File: src/rtl/baud_rate_gen.sv
// ----------------------------------------------------------------------------
// baud_rate_gen
//
// Fractional baud-rate generator for a UART. A down-counter counts off the
// integer part of the divisor. A fractional accumulator adds one extra cycle
// whenever its sum wraps, so the average tick period becomes
// shadow_val + 1 + shadow_frac / 2^FRAC_W. A second counter divides the
// oversample ticks down to the bit rate.
//
// Parameters
//   CNT_W  : integer divider width (4..24)
//   FRAC_W : fractional divider width (1..8)
//   OVS    : oversample ticks per bit (4..32)
//
// Ports
//   clk        : system clock, rising edge
//   reset_n    : synchronous active-low reset
//   enable     : divider runs when 1 and holds when 0
//   load       : captures baud_val / baud_frac into the shadow registers
//   baud_val   : integer divisor minus one
//   baud_frac  : fractional divisor in units of 1/2^FRAC_W
//   rx_sync    : one-cycle pulse that restarts bit timing
//   baud_tick  : registered oversample tick, one cycle wide
//   xmit_pulse : registered bit-rate pulse, only ever high together with baud_tick
//   os_phase   : current oversample index, 0..OVS-1
// ----------------------------------------------------------------------------
module baud_rate_gen #(
    parameter int  CNT_W  = 16,
    parameter int  FRAC_W = 4,
    parameter int  OVS    = 16,
    localparam int OVS_W  = $clog2(OVS)
) (
    input  logic              clk,
    input  logic              reset_n,
    input  logic              enable,
    input  logic              load,
    input  logic [CNT_W-1:0]  baud_val,
    input  logic [FRAC_W-1:0] baud_frac,
    input  logic              rx_sync,
    output logic              baud_tick,
    output logic              xmit_pulse,
    output logic [OVS_W-1:0]  os_phase
);

    localparam logic [OVS_W-1:0] OS_LAST = OVS_W'(OVS - 1);
    localparam logic [OVS_W-1:0] OS_ONE  = OVS_W'(1);
    localparam logic [CNT_W:0]   CNT_ZERO = {(CNT_W+1){1'b0}};
    localparam logic [CNT_W:0]   CNT_ONE  = {{CNT_W{1'b0}}, 1'b1};

    logic [CNT_W-1:0]  shadow_val_r;
    logic [FRAC_W-1:0] shadow_frac_r;
    // One bit wider than the divisor so all-ones plus a carry still fits.
    logic [CNT_W:0]    cntr_r;
    logic [FRAC_W-1:0] acc_r;
    logic [OVS_W-1:0]  os_cntr_r;
    logic              baud_tick_r;
    logic              xmit_pulse_r;

    logic [FRAC_W:0]   frac_sum_s;
    logic [CNT_W:0]    reload_s;
    logic [CNT_W:0]    sync_val_s;
    logic              os_wrap_s;
    logic [OVS_W-1:0]  os_next_s;
    logic              cnt_zero_s;

    // Next-value arithmetic for the tick event and the rx_sync restart.
    always_comb begin
        frac_sum_s = {1'b0, acc_r} + {1'b0, shadow_frac_r};
        // Top bit of the fractional sum is the carry that stretches the next period.
        reload_s   = {1'b0, shadow_val_r} + {{CNT_W{1'b0}}, frac_sum_s[FRAC_W]};
        cnt_zero_s = (cntr_r == CNT_ZERO);
        os_wrap_s  = (os_cntr_r == OS_LAST);
        // A load on the same edge as rx_sync must take effect immediately.
        if (load) begin
            sync_val_s = {1'b0, baud_val};
        end else begin
            sync_val_s = {1'b0, shadow_val_r};
        end
        if (os_wrap_s) begin
            os_next_s = {OVS_W{1'b0}};
        end else begin
            os_next_s = os_cntr_r + OS_ONE;
        end
    end

    // Shadow registers, divider state and registered outputs.
    always_ff @(posedge clk) begin
        if (!reset_n) begin
            shadow_val_r  <= {CNT_W{1'b0}};
            shadow_frac_r <= {FRAC_W{1'b0}};
            cntr_r        <= CNT_ZERO;
            acc_r         <= {FRAC_W{1'b0}};
            os_cntr_r     <= {OVS_W{1'b0}};
            baud_tick_r   <= 1'b0;
            xmit_pulse_r  <= 1'b0;
        end else begin
            // Shadow values are only consumed at the next reload, so the
            // period already in progress finishes with the old divisor.
            if (load) begin
                shadow_val_r  <= baud_val;
                shadow_frac_r <= baud_frac;
            end

            if (rx_sync) begin
                cntr_r       <= sync_val_s;
                acc_r        <= {FRAC_W{1'b0}};
                os_cntr_r    <= {OVS_W{1'b0}};
                baud_tick_r  <= 1'b0;
                xmit_pulse_r <= 1'b0;
            end else if (enable) begin
                if (cnt_zero_s) begin
                    acc_r        <= frac_sum_s[FRAC_W-1:0];
                    cntr_r       <= reload_s;
                    os_cntr_r    <= os_next_s;
                    baud_tick_r  <= 1'b1;
                    xmit_pulse_r <= os_wrap_s;
                end else begin
                    cntr_r       <= cntr_r - CNT_ONE;
                    baud_tick_r  <= 1'b0;
                    xmit_pulse_r <= 1'b0;
                end
            end else begin
                baud_tick_r  <= 1'b0;
                xmit_pulse_r <= 1'b0;
            end
        end
    end

    assign baud_tick  = baud_tick_r;
    assign xmit_pulse = xmit_pulse_r;
    assign os_phase   = os_cntr_r;

endmodule

File: config.mk
export PLATFORM = ihp-sg13g2
export DESIGN_NAME = baud_rate_gen
export DESIGN_NICKNAME = d
export VERILOG_FILES = /design/src/rtl/baud_rate_gen.sv
export SDC_FILE = /design/constraint.sdc
export NUM_CORES = 1
export LEC_CHECK = 0
export ABC_AREA = 1
export BUFFER_PORTS_ARGS = -buffer_cell sg13g2_buf_2
export CORE_MARGIN = 22
export CORE_UTILIZATION = 45
export DETAILED_ROUTE_END_ITERATION = 10
export GPL_TIMING_DRIVEN = 0
export PLACE_DENSITY = 0.67
export SETUP_SLACK_MARGIN = 0.3
export SLEW_MARGIN = 10
export SYNTH_ARGS = -nofsm -noshare
export SYNTH_HDL_FRONTEND = slang
export SYNTH_SLANG_ARGS = --single-unit
File: constraint.sdc
create_clock -name clk -period 2.18 [get_ports clk]
set_clock_uncertainty 0.1 [all_clocks]
set_input_delay 0.218 -clock clk [delete_from_list [all_inputs] [get_ports clk]]
set_output_delay 0.218 -clock clk [all_outputs]
set_load 0.03 [all_outputs]
==> results of run 1 <==
==> cell type report <==
cell class | instances | area, µm² | share of cell area [%]
Tie cell | 47 | 341 | 4.99
Multi-Input combinational cell | 230 | 2350 | 34.4
Clock inverter | 1 | 5.44 | 0.0796
Sequential cell | 47 | 2320 | 33.8
Timing Repair Buffer | 152 | 1320 | 19.2
Inverter | 37 | 240 | 3.50
Buffer | 13 | 112 | 1.64
Clock buffer | 13 | 160 | 2.33
==> worst paths after layout <==
path                            slack [ns]                to    startpoint
worst max-delay path                 -0.36         cntr_r[3]     cntr_r[2]
worst min-delay path                  0.05  shadow_frac_r[3]  baud_frac[3]
worst max register to register       -0.36         cntr_r[3]     cntr_r[2]
worst min register to register        0.22        xmit_pulse   os_phase[3]
==> metrics by stage <==
step                hold WS [ns]  setup WS [ns]  utilization, %  total power, mW  cell area, µm²
floorplan                  0.185         0.0954               -             1.43            5220
global placement           0.201         -0.311            51.7             1.48            5470
detailed placement         0.201         -0.369            52.5             1.50            5550
CTS                       0.0405        -0.0441            61.9             1.97            6550
global route              0.0310         -0.497            64.7             2.10            6840
finish                    0.0483         -0.361            64.7             2.03            6840
==> synth_stat cells <==
cell type / number / share of area (%)
buf_1: 12 / 1.8
xnor2_1: 14 / 4.2
nand2_2: 9 / 2.0
nor2_2: 4 / 0.89
nand3b_1: 3 / 0.78
a21oi_1: 32 / 6.0
nor2b_2: 1 / 0.26
mux2_1: 3 / 1.1
nand2b_1: 6 / 1.1
nor2_1: 23 / 3.4
nor2b_1: 1 / 0.19
inv_1: 35 / 3.9
a21o_1: 1 / 0.26
buf_2: 1 / 0.19
and2_1: 16 / 3.0
tiehi: 1 / 0.15
nor3_1: 5 / 0.93
inv_2: 2 / 0.30
nor3_2: 6 / 2.0
nand3_1: 12 / 2.2
a22oi_1: 15 / 3.3
dfrbpq_1: 47 / 47
nand2b_2: 2 / 0.60
o21ai_1: 34 / 6.3
nand4_1: 2 / 0.45
nand2_1: 32 / 4.8
a21oi_2: 2 / 0.60
xor2_1: 7 / 2.1
==> state kept, by name (all words and copies together) (netlist names) <==
signal,flops
acc_r,4
shadow_frac_r,4
xmit_pulse,1
os_phase,4
cntr_r,17
shadow_val_r,16
baud_tick,1
==> worst reg2reg max path, delay by kind of cell, from the launching register on <==
kind / cells / stage delay [ns]
buffers and inverters: 25 / 1.72
flip-flops: 1 / 0.20
XOR/XNOR: 1 / 0.08
AO/OA/AOI/OAI: 2 / 0.14
AND/OR/NAND/NOR: 2 / 0.19
==> power groups by stage <==
stage	Clock, mW	Sequential, mW	Combinational (mW)
after floorplan	0	1.26	0.171
after global placement	0	1.26	0.220
after detailed placement	0	1.26	0.233
after CTS	0.386	1.25	0.336
after global routing	0.415	1.25	0.439
final	0.379	1.25	0.403
==> timing repair <==
action                                  4_1_cts  5_1_grt
endpoints found under the setup margin       27       27
setup buffers                               101       12
resized for setup                            20       44
pin swaps                                    27       29
cloned                                        0        0
==> cell families after synthesis <==
kind of cell	synth area share, %
AOI/OAI and AO/OA	16.5
xor gates and xnor gates	6.25
buffers and inverters	6.18
DFF	47.2
muxes	1.12
other	0.149
and+or+nand+nor	22.6
==> metal layers <==
layer	routed length, µm	share of wire [%]
Metal3	4570	38
Metal5	13	0.11
Metal2	6150	52
Metal4	1170	9.8
==> impl_metrics.ini, run 1 <==
[placed_design]
hpwlAfterDp_mm = 7.24
port_buffers = 27
place_congestion = 0.483
place_inst = 413

[critical_path]
cp-end-kind = register
crit_slowest_cell = dfrbpq_2
crit_fanout = 2
critPathTopFamily = buffers and inverters
arrival_ns = 2.55
cp_num_cells = 30
slowest_delay_ns = 0.20
crit_type = reg -> reg
startpoint_type = register
cp_num_buf_inv = 25
reg2reg_depth = 30
critPathMostFrequentCell = buf_1
required_ns = 2.19

[power_and_ir_drop]
intPower_mw = 1.59
switching_share_pct = 21.6
clkPwrFrac_pct = 18.7
seq_power_share_pct = 61.5
power_density_nw_per_um2 = 297
p_leak_nw = 272
vdd_ir_drop_max_v = 0.00481
power_switching_mw = 0.438
p_comb_share_pct = 19.8

[synthesis]
synth-warning-count = 1
synth_cell_types = 28
synth_seq_cells = 47
syn_area_per_cell_um2 = 14.9
netlist_instances = 328
seq_area_frac_synth_pct = 47.2
syn_area_um2 = 4880

[timing]
worst_slew_pin_slew_ns = 0.402
drv_fanout = 0
drv_slew = 0
period_share_pct = 117
clock.fmax_mhz = 393
max-slew-margin-rel_pct = 84.0
min_period_ns = 2.54
hold_viol_final = 0
worst_slack_ns = -0.361
grt_setup_unrepaired = true
fin_setup_tns_ns = -1.04
finalSetupViolCount = 7

[layout]
fin_nets = 562
layout.cells.most_common_list = buf_1, buf_2, tiehi
nFillCells = 542
drive_above_1_share_pct = 23.1
diodes = 0
layout_commonest_cell = buf_1
area_growth_pct = 40.3
final_cells = 540

[outcome]
status = finished, violations left
violations = negative setup slack

[global_route]
grt-ovfl-total = 0
grtUsagemetal4_pct = 0.830
grt-busiest-layer = Metal2
grt_max_degree = 9
gr-usage-metal2_pct = 20.3
antenna_found_initial = 0
grt_pass1_vias = 2859
grt_pass1_wl_mm = 17.9
track_usage_pct = 7.39
use_metal3_pct = 9.88

[clock_network]
clk_path_buf_depth = 2
tritoncts = built
clk_pin_slew_ns = 0.05
clock-sinks = 47
cts_buffers = 9
clk_latency_ns = 0.24
postCtsHoldBufs = 0
cts_root_buf = buf_4
htree_levels = 3

[hold_path]
hp-class = in -> reg
whs_path_depth = 3

[drt]
drcViolationCount = 0
vias_per_cell = 5.59
vias = 3020
wl_per_cell_um = 22.1
first_pass_iters = 4
first_iter_violations = 265
wirelength_mm = 11.9
ant_nets = 0

[floorplanning]
rows = 27
fp.coreArea_um2 = 10600
die_h_um = 148
io_pins = 31
nWellTaps = 0
chipWidth_um = 148
die-area_um2 = 21900
initial_core_util_pct = 46.1

[job]
max-cap-violations = 0
Power figures use the tool's default switching activity.
==> run 2, diff against run 1 <==
CELL_PAD_IN_SITES_DETAIL_PLACEMENT = 1   (was default)
CELL_PAD_IN_SITES_GLOBAL_PLACEMENT = 1   (was default)
CORE_UTILIZATION = 42   (was 45)
PLACE_DENSITY = default   (was 0.67)
PLACE_DENSITY_LB_ADDON = 0.1   (was default)
==> impl_metrics.ini, run 2 (synthesis gave the netlist of run 1 again) <==
[outcome]
status = finished, violations left
violations = negative setup slack

[timing]
drv_fanout = 0
period_share_pct = 126
fin_setup_tns_ns = -6.89
worst_slack_ns = -0.565
drv_slew = 0
min_period_ns = 2.74
hold_viol_final = 0
finalSetupViolCount = 26
max-slew-margin-rel_pct = 84.0
clock.fmax_mhz = 364
worst_slew_pin_slew_ns = 0.400
grt_setup_unrepaired = true

[placed_design]
hpwlAfterDp_mm = 8.29
port_buffers = 27
place_ws_ns = -0.404
place_area_um2 = 5550
place_inst = 413
place_congestion = 0.490

[floorplanning]
initial_core_util_pct = 42.9
nWellTaps = 0
rows = 28
fp.coreArea_um2 = 11400
die_h_um = 152
die-area_um2 = 23000
io_pins = 31
chipWidth_um = 152

[critical_path]
crit_slowest_cell = dfrbpq_2
critPathMostFrequentCell = buf_1
crit_type = reg -> reg
startpoint_type = register
crit_fanout = 2
arrival_ns = 2.78
cp-end-kind = register
required_ns = 2.21
slowest_delay_ns = 0.21

[global_route]
track_usage_pct = 10.4
antenna_found_initial = 0
grt-ovfl-total = 0
grt_pass1_vias = 3491
grt_max_degree = 9
grt_pass1_wl_mm = 26.5

[clock_network]
clk_latency_ns = 0.26
tritoncts = built
cts_root_buf = buf_4
clk_path_buf_depth = 2
clk_pin_slew_ns = 0.06
cts_buffers = 9
clock-sinks = 47
htree_levels = 3
postCtsHoldBufs = 0

[layout]
area_growth_pct = 52.2
utilization_pct = 65.2
diodes = 0
drive_above_1_share_pct = 27.7
largest_register = cntr_r
fin_nets = 617
reg_top3 = cntr_r: 17 flops, shadow_val_r: 16 flops
layout.cells.most_common_list = buf_1, buf_2, tiehi
design_area_um2 = 7420
layout_commonest_cell = buf_1
final_cells = 595
largest_reg_flops = 17

[drt]
drcViolationCount = 0
vias = 3708
vias_per_cell = 6.23
first_pass_iters = 5
wirelength_mm = 19.7
first_iter_violations = 437
ant_nets = 0
wl_per_cell_um = 33.1

[power_and_ir_drop]
vdd_ir_drop_max_v = 0.00308
power_density_nw_per_um2 = 294
p_leak_nw = 217

[hold_path]
hp-class = in -> reg

[job]
max-cap-violations = 0
run 2: cell count changes in the layout (fill, tap and decap cells not counted), sizes merged:
| cell | previous run | this run |
|---|---|---|
| buf | 178 | 233 |
run 2: layout make-up:
| class | instances | area [µm²] |
|---|---|---|
| fill | 824 | 3960 |
| multi-input combinational | 230 | 2380 |
| sequential | 47 | 2320 |
| timing repair buffer | 207 | 1860 |
| tie | 47 | 341 |
| buffer | 13 | 112 |
| clock buffer | 13 | 160 |
| inverter | 37 | 241 |
| clock inverter | 1 | 5.44 |
run 2: power breakdown:
| group | switching [mW] | total [mW] | internal [mW] |
|---|---|---|---|
| clock | 0.243 | 0.418 | 0.175 |
| sequential | 0.0340 | 1.26 | 1.22 |
| combinational | 0.270 | 0.507 | 0.237 |
| total | 0.547 | 2.18 | 1.63 |
run 2: per-stage QoR:
| step | total power, mW | hold slack [ns] |
|---|---|---|
| 2_1_floorplan | 1.43 | 0.185 |
| 3_3_place_gp | 1.49 | 0.201 |
| 3_5_place_dp | 1.51 | 0.205 |
| 4_1_cts | 2.05 | 0.0384 |
| 5_1_grt | 2.24 | 0.0269 |
| 6_report | 2.18 | 0.0370 |
run 2: worst paths after layout:
kind	slack, ns	from	end	cells after the start
max	-0.56	acc_r[0]	acc_r[2]	29
min	0.04	baud_frac[0]	shadow_frac_r[0]	3
max reg2reg	-0.56	acc_r[0]	acc_r[2]	29
min reg2reg	0.23	acc_r[2]	acc_r[2]	2
run 2: timing repair:
item,in CTS,in global routing
resized for setup,52,59
endpoints found under the setup margin,27,27
setup buffers,153,15
pin swaps,38,32
run 2: per-layer routing:
| layer | up-vias | wire length [µm] | track usage (%) |
|---|---|---|---|
| Metal3 | 307 | 7380 | 13.8 |
| Metal1 | 1607 | - | - |
| Metal5 | - | 8 | 0 |
| Metal4 | 4 | 2350 | 1.37 |
| Metal2 | 1790 | 9930 | 28.6 |
run 2: worst max-delay path: cells and delay by family (launching register included):
family	cells	cell delay, ns
buf+inv	24	1.80
compound gates	3	0.35
flops	1	0.21
xor+xnor	1	0.11
simple gates	1	0.06
==> run 3, diff against run 2 <==
MAX_ROUTING_LAYER = Metal4   (was default)
==> impl_metrics.ini, run 3 (synthesis gave the netlist of run 1 again) <==
[critical_path]
arrival_ns = 2.77
required_ns = 2.21
cp-end-kind = register
crit_type = reg -> reg
critPathMostFrequentCell = buf_1
crit_fanout = 2
slowest_delay_ns = 0.21
startpoint_type = register
crit_slowest_cell = dfrbpq_2

[power_and_ir_drop]
finalPower_mw = 2.18
switching_share_pct = 25.0
vdd_ir_drop_max_v = 0.00306
intPower_mw = 1.63
power_switching_mw = 0.544
seq_power_share_pct = 57.7
power_density_nw_per_um2 = 293
p_leak_nw = 217
clkPwrFrac_pct = 19.1
p_comb_share_pct = 23.2

[global_route]
grt-ovfl-total = 0
track_usage_pct = 14.5
grt_pass1_vias = 3514
antenna_found_initial = 0
grt_max_degree = 9
grt_pass1_wl_mm = 26.6

[floorplanning]
fp.coreArea_um2 = 11400
die-area_um2 = 23000
initial_core_util_pct = 42.9
die_h_um = 152
nWellTaps = 0
rows = 28
chipWidth_um = 152
io_pins = 31

[timing]
worst_slew_pin_slew_ns = 0.428
fin_setup_tns_ns = -6.73
drv_slew = 0
max-slew-margin-rel_pct = 82.9
min_period_ns = 2.74
drv_fanout = 0
grt_setup_unrepaired = true
worst_slack_ns = -0.557
hold_ws_ns = 0.0392
finalSetupViolCount = 26
clock.fmax_mhz = 365
hold_viol_final = 0
period_share_pct = 126

[drt]
wirelength_mm = 19.6
metal4_length_mm = 2.45
first_iter_violations = 420
ant_nets = 0
drcViolationCount = 0
vias = 3644
vias_per_cell = 6.12
wl_per_cell_um = 33.0
first_pass_iters = 4
dr_wl_metal3_mm = 7.38
metal2_length_mm = 9.81

[clock_network]
postCtsHoldBufs = 0
htree_levels = 3
tritoncts = built
cts_root_buf = buf_4
cts_buffers = 9
clock-sinks = 47
clk_pin_slew_ns = 0.06
clk_latency_ns = 0.25
clk_path_buf_depth = 2

[layout]
nFillCells = 824
largest_register = cntr_r
utilization_pct = 65.2
fin_nets = 617
layout_commonest_cell = buf_1
diodes = 0
largest_reg_flops = 17
reg_top3 = cntr_r: 17 flops, shadow_val_r: 16 flops
drive_above_1_share_pct = 27.7
area_growth_pct = 52.2
layout.cells.most_common_list = buf_1, buf_2, tiehi

[job]
max-cap-violations = 0

[outcome]
status = finished, violations left
violations = negative setup slack

[placed_design]
place_congestion = 0.604
hpwlAfterDp_mm = 8.29
port_buffers = 27
place_ws_ns = -0.404

[hold_path]
hp-class = in -> reg
## run 3: cell counts in the layout (fill, tap and decap cells not counted)
Identical to the previous run, type by type.
## run 3: worst paths after layout
check,cells after the start,endpoint,slack (ns),start
worst max-delay path,29,acc_r[2],-0.56,acc_r[0]
worst min-delay path,3,shadow_frac_r[0],0.04,baud_frac[0]
worst max register to register,29,acc_r[2],-0.56,acc_r[0]
worst min register to register,2,xmit_pulse,0.23,os_phase[2]
## run 3: critical path, delay by kind of cell (launching register included)
kind / cells / cell delay (ns)
and+or+nand+nor: 1 / 0.06
buffers and inverters: 24 / 1.78
xor gates and xnor gates: 1 / 0.12
DFF: 1 / 0.21
AOI/OAI and AO/OA: 3 / 0.35
## run 3: layout make-up
class / instances / area, µm² / area share [%]
Tie cell: 47 / 341 / 4.60
Inverter: 37 / 241 / 3.25
Clock inverter: 1 / 5.44 / 0.0733
Sequential cell: 47 / 2320 / 31.2
Buffer: 13 / 112 / 1.52
Timing Repair Buffer: 207 / 1860 / 25.0
Clock buffer: 13 / 160 / 2.15
Multi-Input combinational cell: 230 / 2380 / 32.1
## run 3: repair_timing
action / CTS / global route
setup endpoints to repair: 27 / 27
resized for setup: 52 / 59
setup buffers: 153 / 15
pin swaps: 38 / 32
gates cloned: 0 / 0
## run 3: metrics by stage
stage	instance area, µm²	instances
after detailed placement	5550	413
after CTS	7130	580
after global placement	5470	401
after global routing	7420	595
final	7420	595
after floorplan	5220	374
## run 3: per-layer routing
metal	GRT usage, %	vias up	part of all wire (%)
Metal2	28.4	1729	50
Metal1	-	1609	-
Metal4	1.56	0	12
Metal5	-	-	0
Metal3	13.8	306	38
## run 3: power by group through the flow
stage / registers (mW) / logic (mW) / clock network, mW
floorplan: 1.26 / 0.171 / 0
global placement: 1.26 / 0.225 / 0
detailed placement: 1.26 / 0.240 / 0
CTS: 1.25 / 0.405 / 0.397
global route: 1.26 / 0.535 / 0.451
finish: 1.26 / 0.505 / 0.417
